File: config.mk
export PLATFORM = asap7
export DESIGN_NAME = ahb_lite_protocol_monitor
export DESIGN_NICKNAME = d
export VERILOG_FILES = /design/src/rtl/ahb_lite_protocol_monitor.sv
export SDC_FILE = /design/constraint.sdc
export NUM_CORES = 1
export LEC_CHECK = 0
export ABC_AREA = 1
export BUFFER_PORTS_ARGS = -buffer_cell BUFx2_ASAP7_75t_R
export CORE_ASPECT_RATIO = 2
export CORE_MARGIN = 1
export CORE_UTILIZATION = 66
export CORNER = TC
export DETAILED_ROUTE_END_ITERATION = 6
export PLACE_DENSITY = 0.86
export SYNTH_ARGS = -nofsm -noshare
export SYNTH_HDL_FRONTEND = slang
export SYNTH_SLANG_ARGS = --single-unit
File: constraint.sdc
# times in ps, capacitances in fF
create_clock -name clk -period 660 [get_ports clk]
set_clock_uncertainty 10 [all_clocks]
set_input_delay 132 -clock clk [delete_from_list [all_inputs] [get_ports clk]]
set_output_delay 132 -clock clk [all_outputs]
set_load 2 [all_outputs]
File: src/rtl/ahb_lite_protocol_monitor.sv
// Passive AHB-Lite manager-side protocol monitor: tracks bursts and the two-cycle ERROR
// response, and records rule violations as a bitmap, a saturating count and a first-hit record.
module ahb_lite_protocol_monitor #(
  parameter int unsigned ADDR_WIDTH = 32,
  parameter int unsigned DATA_WIDTH = 32,
  parameter int unsigned CNT_WIDTH  = 16,
  parameter logic [7:0]  RULE_EN    = 8'hFF
) (
  input  logic                  clk,
  input  logic                  HRESETn,
  input  logic [1:0]            HTRANS,
  input  logic [2:0]            HBURST,
  input  logic [2:0]            HSIZE,
  input  logic                  HWRITE,
  input  logic [ADDR_WIDTH-1:0] HADDR,
  input  logic                  HREADY,
  input  logic                  HRESP,
  input  logic                  clear,
  output logic [7:0]            viol_vec,
  output logic                  viol_valid,
  output logic [CNT_WIDTH-1:0]  viol_count,
  output logic [2:0]            first_code,
  output logic [ADDR_WIDTH-1:0] first_addr,
  output logic                  first_seen,
  output logic                  burst_active,
  output logic [4:0]            beat_cnt
);

  localparam logic [1:0] TrIdle   = 2'd0;
  localparam logic [1:0] TrBusy   = 2'd1;
  localparam logic [1:0] TrNonseq = 2'd2;
  localparam logic [1:0] TrSeq    = 2'd3;
  localparam logic [2:0] BurstSingle = 3'd0;
  localparam logic [3:0] MaxSize = 4'($clog2(DATA_WIDTH / 8));
  localparam int unsigned KbWidth = ADDR_WIDTH - 10;

  typedef enum logic {StIdle, StActive} burst_state_e;
  typedef enum logic {StRespOk, StRespErr2} resp_state_e;

  burst_state_e burst_q, burst_d;
  resp_state_e  resp_q, resp_d;

  logic [2:0]            ctrl_burst_q, ctrl_burst_d;
  logic [2:0]            ctrl_size_q, ctrl_size_d;
  logic                  ctrl_write_q, ctrl_write_d;
  logic [4:0]            beat_q, beat_d;
  logic [ADDR_WIDTH-1:0] exp_q, exp_d;
  logic [KbWidth-1:0]    start_kb_q, start_kb_d;

  logic [7:0]            viol_q, viol_d;
  logic [CNT_WIDTH-1:0]  cnt_q, cnt_d;
  logic [2:0]            code_q, code_d;
  logic [ADDR_WIDTH-1:0] faddr_q, faddr_d;
  logic                  seen_q, seen_d;

  // 0 means unbounded (INCR).
  function automatic logic [4:0] burst_len(input logic [2:0] b);
    case (b[2:1])
      2'b01:   burst_len = 5'd4;
      2'b10:   burst_len = 5'd8;
      2'b11:   burst_len = 5'd16;
      default: burst_len = b[0] ? 5'd0 : 5'd1;
    endcase
  endfunction

  function automatic logic [ADDR_WIDTH-1:0] next_addr(input logic [ADDR_WIDTH-1:0] a,
                                                       input logic [2:0] b,
                                                       input logic [2:0] s);
    logic [ADDR_WIDTH-1:0] inc, sum, mask;
    inc  = ADDR_WIDTH'(1) << s;
    sum  = a + inc;
    mask = (ADDR_WIDTH'(burst_len(b)) << s) - ADDR_WIDTH'(1);
    if (!b[0] && (b[2:1] != 2'b00)) next_addr = (a & ~mask) | (sum & mask);
    else                            next_addr = sum;
  endfunction

  logic                  is_idle, is_busy, is_nonseq, is_seq, active, fixed, short_burst;
  logic                  err_done, any_viol;
  logic [4:0]            len_q;
  logic [ADDR_WIDTH-1:0] inc_now;
  logic [7:0]            rules;
  logic [2:0]            code_sel;

  assign is_idle     = HTRANS == TrIdle;
  assign is_busy     = HTRANS == TrBusy;
  assign is_nonseq   = HTRANS == TrNonseq;
  assign is_seq      = HTRANS == TrSeq;
  assign active      = burst_q == StActive;
  assign len_q       = burst_len(ctrl_burst_q);
  assign fixed       = ctrl_burst_q[2:1] != 2'b00;
  assign short_burst = fixed && (beat_q < len_q);
  assign inc_now     = ADDR_WIDTH'(1) << HSIZE;
  assign err_done    = (resp_q == StRespErr2) && HRESP && HREADY;

  // Response FSM and rule 6; the ERROR response must be exactly two cycles.
  always_comb begin
    resp_d   = resp_q;
    rules    = 8'h00;
    unique case (resp_q)
      StRespOk: begin
        if (HRESP) begin
          if (HREADY) rules[6] = 1'b1;
          else        resp_d   = StRespErr2;
        end
      end
      StRespErr2: begin
        if (!(HRESP && HREADY)) rules[6] = 1'b1;
        resp_d = StRespOk;
      end
      default: resp_d = StRespOk;
    endcase

    if (HREADY) begin
      rules[0] = (is_seq || is_busy) && !active;
      rules[1] = is_nonseq && active && short_burst && !err_done;
      rules[2] = is_seq && active && (HADDR != exp_q);
      rules[3] = (is_seq || is_busy) && active &&
                 ({HSIZE, HBURST, HWRITE} != {ctrl_size_q, ctrl_burst_q, ctrl_write_q});
      rules[4] = is_idle && active && short_burst && !err_done;
      rules[5] = HTRANS[1] && ({1'b0, HSIZE} > MaxSize);
      rules[7] = HTRANS[1] && (((HADDR & (inc_now - ADDR_WIDTH'(1))) != '0) ||
                 (is_seq && active && ctrl_burst_q[0] &&
                  (HADDR[ADDR_WIDTH-1:10] != start_kb_q)));
    end
  end

  // Burst FSM.
  always_comb begin
    burst_d      = burst_q;
    beat_d       = beat_q;
    ctrl_burst_d = ctrl_burst_q;
    ctrl_size_d  = ctrl_size_q;
    ctrl_write_d = ctrl_write_q;
    exp_d        = exp_q;
    start_kb_d   = start_kb_q;
    if (HREADY) begin
      if (is_nonseq) begin
        beat_d = 5'd1;
        if (HBURST != BurstSingle) begin
          burst_d      = StActive;
          ctrl_burst_d = HBURST;
          ctrl_size_d  = HSIZE;
          ctrl_write_d = HWRITE;
          exp_d        = next_addr(HADDR, HBURST, HSIZE);
          start_kb_d   = HADDR[ADDR_WIDTH-1:10];
        end else begin
          burst_d = StIdle;
        end
      end else if (active && is_seq) begin
        if (beat_q != 5'd31) beat_d = beat_q + 5'd1;
        exp_d = next_addr(exp_q, ctrl_burst_q, ctrl_size_q);
        if (fixed && (beat_q + 5'd1 == len_q)) burst_d = StIdle;
      end else if (active && is_idle) begin
        burst_d = StIdle;
      end
      // A completed ERROR aborts the burst unless a new one starts on this edge.
      if (err_done && !(is_nonseq && HBURST != BurstSingle)) burst_d = StIdle;
    end
  end

  // Violation record.
  always_comb begin
    viol_d   = rules & RULE_EN;
    any_viol = |viol_d;
    code_sel = 3'd0;
    for (int i = 7; i >= 0; i--) begin
      if (viol_d[i]) code_sel = 3'(i);
    end

    cnt_d   = cnt_q;
    code_d  = code_q;
    faddr_d = faddr_q;
    seen_d  = seen_q;
    if (clear) begin
      cnt_d   = CNT_WIDTH'(any_viol);
      code_d  = 3'd0;
      faddr_d = '0;
      seen_d  = 1'b0;
    end else if (any_viol && (cnt_q != '1)) begin
      cnt_d = cnt_q + CNT_WIDTH'(1);
    end
    if (any_viol && (clear || !seen_q)) begin
      code_d  = code_sel;
      faddr_d = HADDR;
      seen_d  = 1'b1;
    end
  end

  always_ff @(posedge clk or negedge HRESETn) begin
    if (!HRESETn) begin
      burst_q      <= StIdle;
      resp_q       <= StRespOk;
      ctrl_burst_q <= 3'd0;
      ctrl_size_q  <= 3'd0;
      ctrl_write_q <= 1'b0;
      beat_q       <= 5'd0;
      exp_q        <= '0;
      start_kb_q   <= '0;
      viol_q       <= 8'h00;
      cnt_q        <= '0;
      code_q       <= 3'd0;
      faddr_q      <= '0;
      seen_q       <= 1'b0;
    end else begin
      burst_q      <= burst_d;
      resp_q       <= resp_d;
      ctrl_burst_q <= ctrl_burst_d;
      ctrl_size_q  <= ctrl_size_d;
      ctrl_write_q <= ctrl_write_d;
      beat_q       <= beat_d;
      exp_q        <= exp_d;
      start_kb_q   <= start_kb_d;
      viol_q       <= viol_d;
      cnt_q        <= cnt_d;
      code_q       <= code_d;
      faddr_q      <= faddr_d;
      seen_q       <= seen_d;
    end
  end

  assign viol_vec     = viol_q;
  assign viol_valid   = |viol_q;
  assign viol_count   = cnt_q;
  assign first_code   = code_q;
  assign first_addr   = faddr_q;
  assign first_seen   = seen_q;
  assign burst_active = burst_q == StActive;
  assign beat_cnt     = beat_q;

endmodule
==> results of run 1 <==
-- through the flow --
step           hold slack, ps  util (%)  total power, W
2_1_floorplan            44.0         -        0.000746
3_3_place_gp             46.0      72.4        0.000808
3_5_place_dp             46.6      72.4        0.000817
4_1_cts                  46.4      75.3         0.00113
5_1_grt                  47.5      75.3         0.00117
6_report                 46.1      75.3         0.00114
-- cell type report --
cell class	count	share of cell area (%)
Tap cell	164	2.59
Clock inverter	7	0.316
Sequential cell	128	26.3
Multi-Input combinational cell	929	54.1
Inverter	213	5.22
Timing Repair Buffer	120	4.91
Clock buffer	25	3.50
Tie cell	128	3.03
-- registers in the layout (all words and copies together), names as in the netlist --
signal        count
burst_active      1
exp_q            32
first_addr       32
resp_q            1
viol_vec          8
beat_cnt          5
start_kb_q       22
ctrl_size_q       3
ctrl_burst_q      3
viol_count       16
first_code        3
ctrl_write_q      1
first_seen        1
-- kinds of logic (layout without fill, tap and decap cells) --
group	Yosys count	count (layout)	share of synthesized area (%)
AO/OA/AOI/OAI	353	353	24.2
AND/OR/NAND/NOR	491	491	28.6
buffers and inverters	268	365	8.94
adder cells (fa/ha/maj)	2	2	0.250
XOR/XNOR	83	83	8.23
other	1	128	0.0268
flip-flops	128	128	29.8
-- where the power goes --
part	switching [W]	internal (W)
combinational	0.000273	0.000219
sequential	0.0000696	0.000258
clock	0.000109	0.000207
-- routing by layer --
layer  vias up  wire, um  global-route usage (%)  share of wire [%]
M7           -         0                       0                  0
M6           0         0                       0                  0
M5           0       115                    4.07                3.2
M4         107       392                    2.78                 11
M3         827      1910                    30.0                 53
M2        6677      1170                    30.3                 33
M1        4601         -                       -                  -
-- layout by cell type, fill, tap and decap left out, drive strengths merged, types with 23 or more instances in the layout --
cell       count
OAI21         77
NAND2        114
OA21          32
BUF          145
INV          220
TIEHI        128
AO21          93
OAI22         38
AND3          65
AOI21         94
XNOR2         23
XOR2          60
AND2          63
DFFASRHQN    128
NOR2         157
-- worst max path at each step --
stage / end / slack (ps) / cells after the start
after floorplan: first_code[0] / 200 / 15
after global placement: first_addr[25] / 128 / 11
after detailed placement: first_addr[24] / 119 / 11
after CTS: exp_q[18] / 181 / 14
after global routing: exp_q[18] / 159 / 14
final: exp_q[24] / 178 / 16
==> results.py, run 1 <==
metrics = {
    "yosys": {
        "yosysUniqueCellTypes": 42,
        "ys.flop_type": "DFFASRHQNx1",
        "netlist_area_um2": 163,
        "yosysMostFrequentCell": "INVx1",
        "ys_ff_latch": 128,
        "avgSynthCellArea_um2": 0.123,
        "synth_top_area_share_pct": 29.8,
        "synthCells": 1326,
        "yosysTopAreaCell": "DFFASRHQNx1",
        "yosysSeqAreaShare_pct": 29.8,
        "yosysWarnings": 1,
        "synthArstFlopShare_pct": 100,
        "synthTopCellsByArea": "DFFASRHQNx1 30%, NOR2x1 7.9%, AOI21x1 6.7%",
        "ys_top_cells_by_count": "196 x INVx1, 148 x NOR2x1, 128 x DFFASRHQNx1, 110 x NAND2x1, 94 x AOI21x1",
    },
    "clocking": {
        "cts_buffer_depth": 2,
        "clkSinkCount": 128,
        "ctsResizeCount": 0,
        "htree_levels": 4,
        "clock_latency_ps": 79,
        "clk_pin_slew_ps": 12,
        "cts_inserted_buffers": 17,
        "cts_tree": "built",
        "cts_hold_buf": 0,
        "root_buffer": "BUFx8",
        "cts_setup_buffers": 0,
    },
    "power_and_ir_drop": {
        "pwr_density_cell_nw_per_um2": 6160,
        "leakage_nw": 127,
        "ir_worst_vdd_mv": 5.04,
    },
    "setup_path": {
        "path_cells": "NAND2x1, NOR2x1, NAND2x1, FAx1, INVx1, NOR2x1, OAI21x1, INVx1, NAND2x1, NAND2x1, NAND2x1, INVx1, NAND2x1, AOI21x1, AOI21x1, AOI21x1",
        "path_max_fanout": 10,
        "required_ps": 719,
        "cpLargestDelayFamily": "simple AND/OR/NAND/NOR gates",
        "cp-start-kind": "flip-flop",
        "rr_startpoint": "ctrl_size_q[0]",
        "slowest_stage": "DFFASRHQNx1",
        "critPathBufInv": 3,
        "cp_common_cell": "NAND2x1",
        "cp-end-kind": "flip-flop",
        "critical-path-max-stage-delay_ps": 101,
        "rrSetupSlack_ps": 178,
        "arrival_ps": 541,
        "reg2reg_depth": 16,
        "worstSetupStartpoint": "ctrl_size_q[0]",
        "reg2reg_to": "exp_q[24]",
        "worst-setup-path-type": "reg -> reg",
    },
    "timing": {
        "finalWorstSetupSlack_ps": 178,
        "final.period_utilization_pct": 73.1,
        "worstMarginPinSlew_ps": 240,
        "tns_ps": 0,
        "timing.fmax_ghz": 2.07,
        "final.min_clock_period_ps": 482,
        "rsz0062_at_grt": "no",
        "slew_headroom_pct": 24.9,
        "slew_viol_final": 0,
        "setup_viol": 0,
        "hold_violations": 0,
    },
    "finish": {
        "syn_to_final_growth_pct": 13.2,
        "design_area_um2": 184,
        "multi_input_area_um2": 99.9,
        "nNetsFinal": 1585,
        "ff_latch_area_um2": 48.5,
        "antenna_cells": 0,
        "drive_gt1_share_pct": 23.9,
        "fillers": 1200,
        "final_cells": 1714,
    },
    "detailed_routing": {
        "viasPerCell": 7.12,
        "wirelength_mm": 3.59,
        "drt-pass1-iter-count": 4,
        "drtIter0Drc": 249,
        "vias": 12200,
        "avgRoutedWirePerCell_um": 2.10,
        "ant_nets": 0,
        "drc_errors": 0,
    },
    "grt": {
        "grt_pass1_vias": 11300,
        "grt_pass1_wl_mm": 5.69,
        "grt_max_degree": 71,
        "overflow": 0,
        "grt_usage_pct": 13.8,
    },
    "place": {
        "dp.cells": 1682,
        "place_area_um2": 177,
        "routabilityCongestion": 0.630,
        "hpwl_mm": 2.85,
        "place_ws_ps": 119,
        "port_buffers": 112,
    },
    "floorplanning": {
        "ios": 113,
        "coreArea_um2": 245,
        "fp.dieH_um": 24.2,
        "placementRows": 82,
        "start_util_pct": 66.5,
        "die_area_um2": 318,
        "die_x_um": 13.1,
    },
    "worst_hold_path": {
        "hold_depth": 1,
        "whs_endpoint": "first_addr[19]",
        "hold_class": "reg -> reg",
        "hp-start": "first_addr[19]",
    },
    "outcome": {
        "status": "complete, no violations",
    },
    "job": {
        "drv_cap": 0,
    },
}
No activity file was read; power rests on OpenSTA's default activity.
==> run 2, diff against run 1 <==
Settings changed: CORE_UTILIZATION 66 to 61, PLACE_DENSITY 0.86 to 0.8.
Clock period 660 ps to 450 ps, I/O delays scaled along.
==> run 2 against run 1 <==
  * Die area increased by 7.2%
  * Sequential power rose by 45%
  * Hold slack worse by 43 ps
  * Critical endpoint is now viol_count[5]
  * Largest cell class unchanged
  * Highest routed layer unchanged
==> results.py, run 2 (synthesis gave the netlist of run 1 again) <==
metrics = {
    "outcome": {
        "status": "complete, no violations",
    },
    "detailed_routing": {
        "drtIter0Drc": 217,
        "drc_errors": 0,
        "drt-pass1-iter-count": 4,
        "ant_nets": 0,
        "vias": 12400,
        "viasPerCell": 7.00,
        "wl_m2_mm": 1.07,
        "m4_wirelength_um": 306,
        "avgRoutedWirePerCell_um": 2.23,
        "wirelength_mm": 3.97,
        "dr_wl_m3_mm": 2.41,
    },
    "floorplanning": {
        "ios": 113,
        "die_x_um": 13.6,
        "coreArea_um2": 264,
        "fp.dieH_um": 25.1,
        "placementRows": 85,
        "die_area_um2": 341,
        "start_util_pct": 61.8,
    },
    "timing": {
        "setup_viol": 0,
        "slew_viol_final": 0,
        "worstMarginPinSlew_ps": 232,
        "final.min_clock_period_ps": 437,
        "final.period_utilization_pct": 97.2,
        "hold_violations": 0,
        "slew_headroom_pct": 27.5,
        "tns_ps": 0,
        "rsz0062_at_grt": "no",
        "timing.fmax_ghz": 2.29,
    },
    "job": {
        "drv_cap": 0,
    },
    "finish": {
        "multi_input_area_um2": 99.9,
        "fillers": 1412,
        "syn_to_final_growth_pct": 16.9,
        "antenna_cells": 0,
        "drive_gt1_share_pct": 26.7,
        "nNetsFinal": 1643,
        "final_common_cell": "INVx1",
        "final_cell_mix": "195 x INVx1, 148 x NOR2x1, 128 x DFFASRHQNx1, 128 x TIEHIx1, 112 x BUFx2",
        "ff_latch_area_um2": 48.5,
        "final_cells": 1778,
    },
    "clocking": {
        "cts_tree": "built",
        "cts_buffer_depth": 2,
        "cts_hold_buf": 0,
        "clk_pin_slew_ps": 13,
        "htree_levels": 4,
        "clock_latency_ps": 83,
        "clkSinkCount": 128,
        "root_buffer": "BUFx8",
        "cts_inserted_buffers": 17,
    },
    "place": {
        "dp.cells": 1745,
        "routabilityCongestion": 0.603,
        "port_buffers": 112,
        "hpwl_mm": 3.28,
    },
    "setup_path": {
        "worst-setup-path-type": "reg -> reg",
        "required_ps": 498,
        "cp-end-kind": "flip-flop",
        "arrival_ps": 485,
        "path_max_fanout": 7,
        "cp-start-kind": "flip-flop",
    },
    "power_and_ir_drop": {
        "leakage_nw": 135,
        "ir_worst_vdd_mv": 3.49,
        "pwr_density_cell_nw_per_um2": 8970,
    },
    "worst_hold_path": {
        "hold_class": "in -> async",
    },
    "grt": {
        "grt_max_degree": 116,
        "grt_usage_pct": 14.5,
        "grt_pass1_wl_mm": 6.09,
        "overflow": 0,
        "grt_pass1_vias": 11900,
    },
}
-- run 2: cell types whose count changed in the layout (fill, tap and decap cells not counted) --
cell,delta
BUFx3,+48
BUFx6f,+9
INVx4,+4
BUFx2,-2
INVx3,-2
BUFx4,+1
BUFx8,-1
CKINVDCx5p33,+1
-- run 2: metal layers --
layer	GRT usage, %	up-vias	share of wire, %
M7	0	-	0
M6	0	0	0
M4	3.34	121	7.7
M5	5.06	0	4.6
M1	-	4718	-
M2	24.8	6924	27
M3	35.8	675	61
-- run 2: path summary, 6_finish.rpt --
| check | from | endpoint | slack (ps) | cells after the start |
|---|---|---|---|---|
| min in group clk | HRESP | resp_q | 19 | 2 |
| worst min register to register | first_addr[4] | first_addr[4] | 46 | 1 |
| worst min-delay path | HRESETn | exp_q[15] | 3 | 1 |
| worst max-delay path | ctrl_burst_q[1] | viol_count[5] | 13 | 12 |
| worst max register to register | ctrl_burst_q[1] | viol_count[5] | 13 | 12 |
| max in group asynchronous | HRESETn | first_addr[0] | 293 | 2 |
-- run 2: layout make-up --
class | count | share of cell area [%]
well taps | 170 | 2.60
clock inverters | 10 | 0.582
clock buffers | 22 | 3.22
inverters | 213 | 5.05
repair buffers | 178 | 7.70
tie cells | 128 | 2.94
multi-input cells | 929 | 52.4
flip-flops and latches | 128 | 25.5
-- run 2: power breakdown --
group / internal (W) / switching [W] / total, W
sequential: 0.000379 / 0.0000951 / 0.000474
clock: 0.000297 / 0.000171 / 0.000468
combinational: 0.000343 / 0.000423 / 0.000767
total: 0.00102 / 0.000689 / 0.00171
-- run 2: what timing repair did --
action / 4_1_cts / 5_1_grt
setup buffers: 0 / 1
endpoints found under the setup margin: 0 / 4
resized for setup: 0 / 0
-- run 2: critical path: stages, from the launching register on --
cell         delay (ps)
DFFASRHQNx1          85
INVx2                22
NOR2x1               26
OA211x2              43
AOI21x1              34
NOR2x2               28
NOR2x2               21
AND3x2               39
AOI21x1              21
BUFx3                32
NAND2x1              21
NAND2x1              14
NOR2x1               13
-- run 2: through the flow --
step	hold slack [ps]	area, um^2	worst slack, ps	total power [W]	util [%]
floorplan	44.0	169	31.6	0.00109	-
global placement	45.7	183	11.1	0.00123	69.4
detailed placement	46.3	183	3.27	0.00124	69.4
CTS	3.60	190	14.3	0.00171	72.1
global route	2.30	190	2.05	0.00176	72.2
finish	3.24	190	12.8	0.00171	72.2
==> run 3, diff against run 2 <==
Settings changed: REMOVE_ABC_BUFFERS set to 1, SETUP_SLACK_MARGIN set to 40.0.
==> run 3 against run 2 <==
  * Global-route usage grew 0.54 points
  * Final area grew 3.1%
  * Largest cell class unchanged
  * First-iteration DRC count decreased by 29%
  * Fmax is 7.3% higher
  * Clock-buffer cell count shrank 4
  * Worst setup slack better by 30 ps
  * Non-clock buffer count grew 55
  * Cell count up 3.0%
  * Register-to-register slack better by 30 ps
==> results.py, run 3 (synthesis gave the netlist of run 1 again) <==
metrics = {
    "setup_path": {
        "endpoint": "exp_q[12]",
        "rr_startpoint": "ctrl_size_q[0]",
        "path_max_fanout": 7,
        "reg2reg_depth": 15,
        "required_ps": 494,
        "cp-start-kind": "flip-flop",
        "worst-setup-path-type": "reg -> reg",
        "cp-end-kind": "flip-flop",
        "arrival_ps": 452,
        "worstSetupStartpoint": "ctrl_size_q[0]",
        "rrSetupSlack_ps": 43,
        "reg2reg_to": "exp_q[12]",
    },
    "detailed_routing": {
        "vias": 12800,
        "drt-pass1-iter-count": 4,
        "viasPerCell": 6.99,
        "drtIter0Drc": 155,
        "drc_errors": 0,
        "wirelength_mm": 4.15,
        "avgRoutedWirePerCell_um": 2.26,
        "ant_nets": 0,
    },
    "floorplanning": {
        "ios": 113,
        "die_x_um": 13.6,
        "placementRows": 85,
        "die_area_um2": 341,
        "coreArea_um2": 264,
        "start_util_pct": 61.8,
        "fp.dieH_um": 25.1,
    },
    "power_and_ir_drop": {
        "ir_worst_vdd_mv": 3.43,
        "pwr_density_cell_nw_per_um2": 9000,
        "leakage_nw": 144,
    },
    "grt": {
        "grt_pass1_wl_mm": 6.29,
        "grt_pass1_vias": 12100,
        "grt_max_degree": 60,
        "grt_usage_pct": 15.0,
        "overflow": 0,
    },
    "clocking": {
        "cts_buffer_depth": 2,
        "root_buffer": "BUFx8",
        "htree_levels": 4,
        "cts_tree": "built",
        "cts_inserted_buffers": 17,
        "clkSinkCount": 128,
        "clock_latency_ps": 83,
        "clk_pin_slew_ps": 13,
    },
    "finish": {
        "final_cell_mix": "191 x INVx1, 144 x NOR2x1, 128 x DFFASRHQNx1, 128 x TIEHIx1, 111 x BUFx2",
        "antenna_cells": 0,
        "nNetsFinal": 1698,
        "final_common_cell": "INVx1",
        "drive_gt1_share_pct": 30.0,
        "design_area_um2": 196,
        "syn_to_final_growth_pct": 20.5,
    },
    "place": {
        "routabilityCongestion": 0.610,
        "port_buffers": 112,
        "place_area_um2": 184,
        "hpwl_mm": 3.37,
    },
    "worst_hold_path": {
        "hold_class": "in -> reg",
    },
    "timing": {
        "hold_violations": 0,
        "final.min_clock_period_ps": 407,
        "slew_headroom_pct": 45.3,
        "tns_ps": 0,
        "setup_viol": 0,
        "slew_viol_final": 0,
        "final.period_utilization_pct": 90.5,
        "rsz0062_at_grt": "yes",
        "timing.fmax_ghz": 2.45,
        "worstMarginPinSlew_ps": 175,
    },
    "job": {
        "drv_cap": 0,
    },
    "outcome": {
        "status": "complete, no violations",
    },
}
run 3: changes by cell type in the layout (fill, tap and decap cells not counted), moves of 5 or more:
cell,delta
BUFx3,+49
BUFx6f,+6
NAND2x1,-5
NAND2x2,+5
run 3: timing repair:
| item | in CTS | in global routing |
|---|---|---|
| gates resized for setup | 8 | 15 |
| pin swaps | 14 | 29 |
| setup buffers | 15 | 31 |
| hold buffers | 0 | 0 |
| endpoints found under the setup margin | 62 | 65 |
run 3: final cells by class:
class / instances / area [um^2]
clock buffers: 18 / 5.51
clock inverters: 13 / 1.71
fillers: 1431 / 67.5
inverters: 213 / 9.71
multi-input cells: 929 / 101
flip-flops and latches: 128 / 48.5
well taps: 170 / 4.96
tie cells: 128 / 5.60
repair buffers: 233 / 19.8
run 3: worst min path at each step:
| stage | startpoint | to | slack, ps | cells after the start |
|---|---|---|---|---|
| 2_1_floorplan | first_code[1] | first_code[1] | 44 | 1 |
| 3_3_place_gp | first_addr[12] | first_addr[12] | 46 | 1 |
| 3_5_place_dp | first_addr[1] | first_addr[1] | 46 | 1 |
| 4_1_cts | HRESP | resp_q | 12 | 2 |
| 5_1_grt | HRESP | resp_q | 12 | 2 |
| 6_report | HRESP | resp_q | 17 | 2 |
run 3: per-layer routing:
layer	vias up	wire length, um	global-route usage [%]
M1	4823	-	-
M5	0	249	6.79
M4	148	356	3.35
M2	7013	1090	25.6
M3	822	2450	36.2
M6	0	0	0
M7	-	0	0
run 3: per-stage QoR:
step                      worst slack [ps]  total power [W]  cells  hold WS (ps)  util (%)
final                                 42.6          0.00177   1832          16.7      74.4
after global placement                8.32          0.00125   1755          45.9      69.7
after floorplan                       -252          0.00107   1398          44.0         -
after CTS                             40.0          0.00173   1801          12.1      73.2
after detailed placement             -2.18          0.00126   1755          45.9      69.7
after global routing                  30.9          0.00182   1832          12.5      74.4
run 3: worst max-delay path, cell delays in order, from the launching register on:
cell and delay [ps]:
DFFASRHQNx1 64, BUFx6f 28, NOR2x1 15, INVx2 12, OR3x1 33, NAND2x1 23, NOR2x1 25, NAND3x1 22
NOR2x1 18, BUFx3 25, NOR2x2 12, NOR2x1 15, NAND2x1 19, AND2x2 25, OAI21x1 15, AOI22x1 17
run 3: power breakdown:
part	internal [W]	total (W)	switching, W
Clock	0.000277	0.000457	0.000180
Combinational	0.000393	0.000853	0.000460
Sequential	0.000378	0.000458	0.0000801
Total	0.00105	0.00177	0.000720
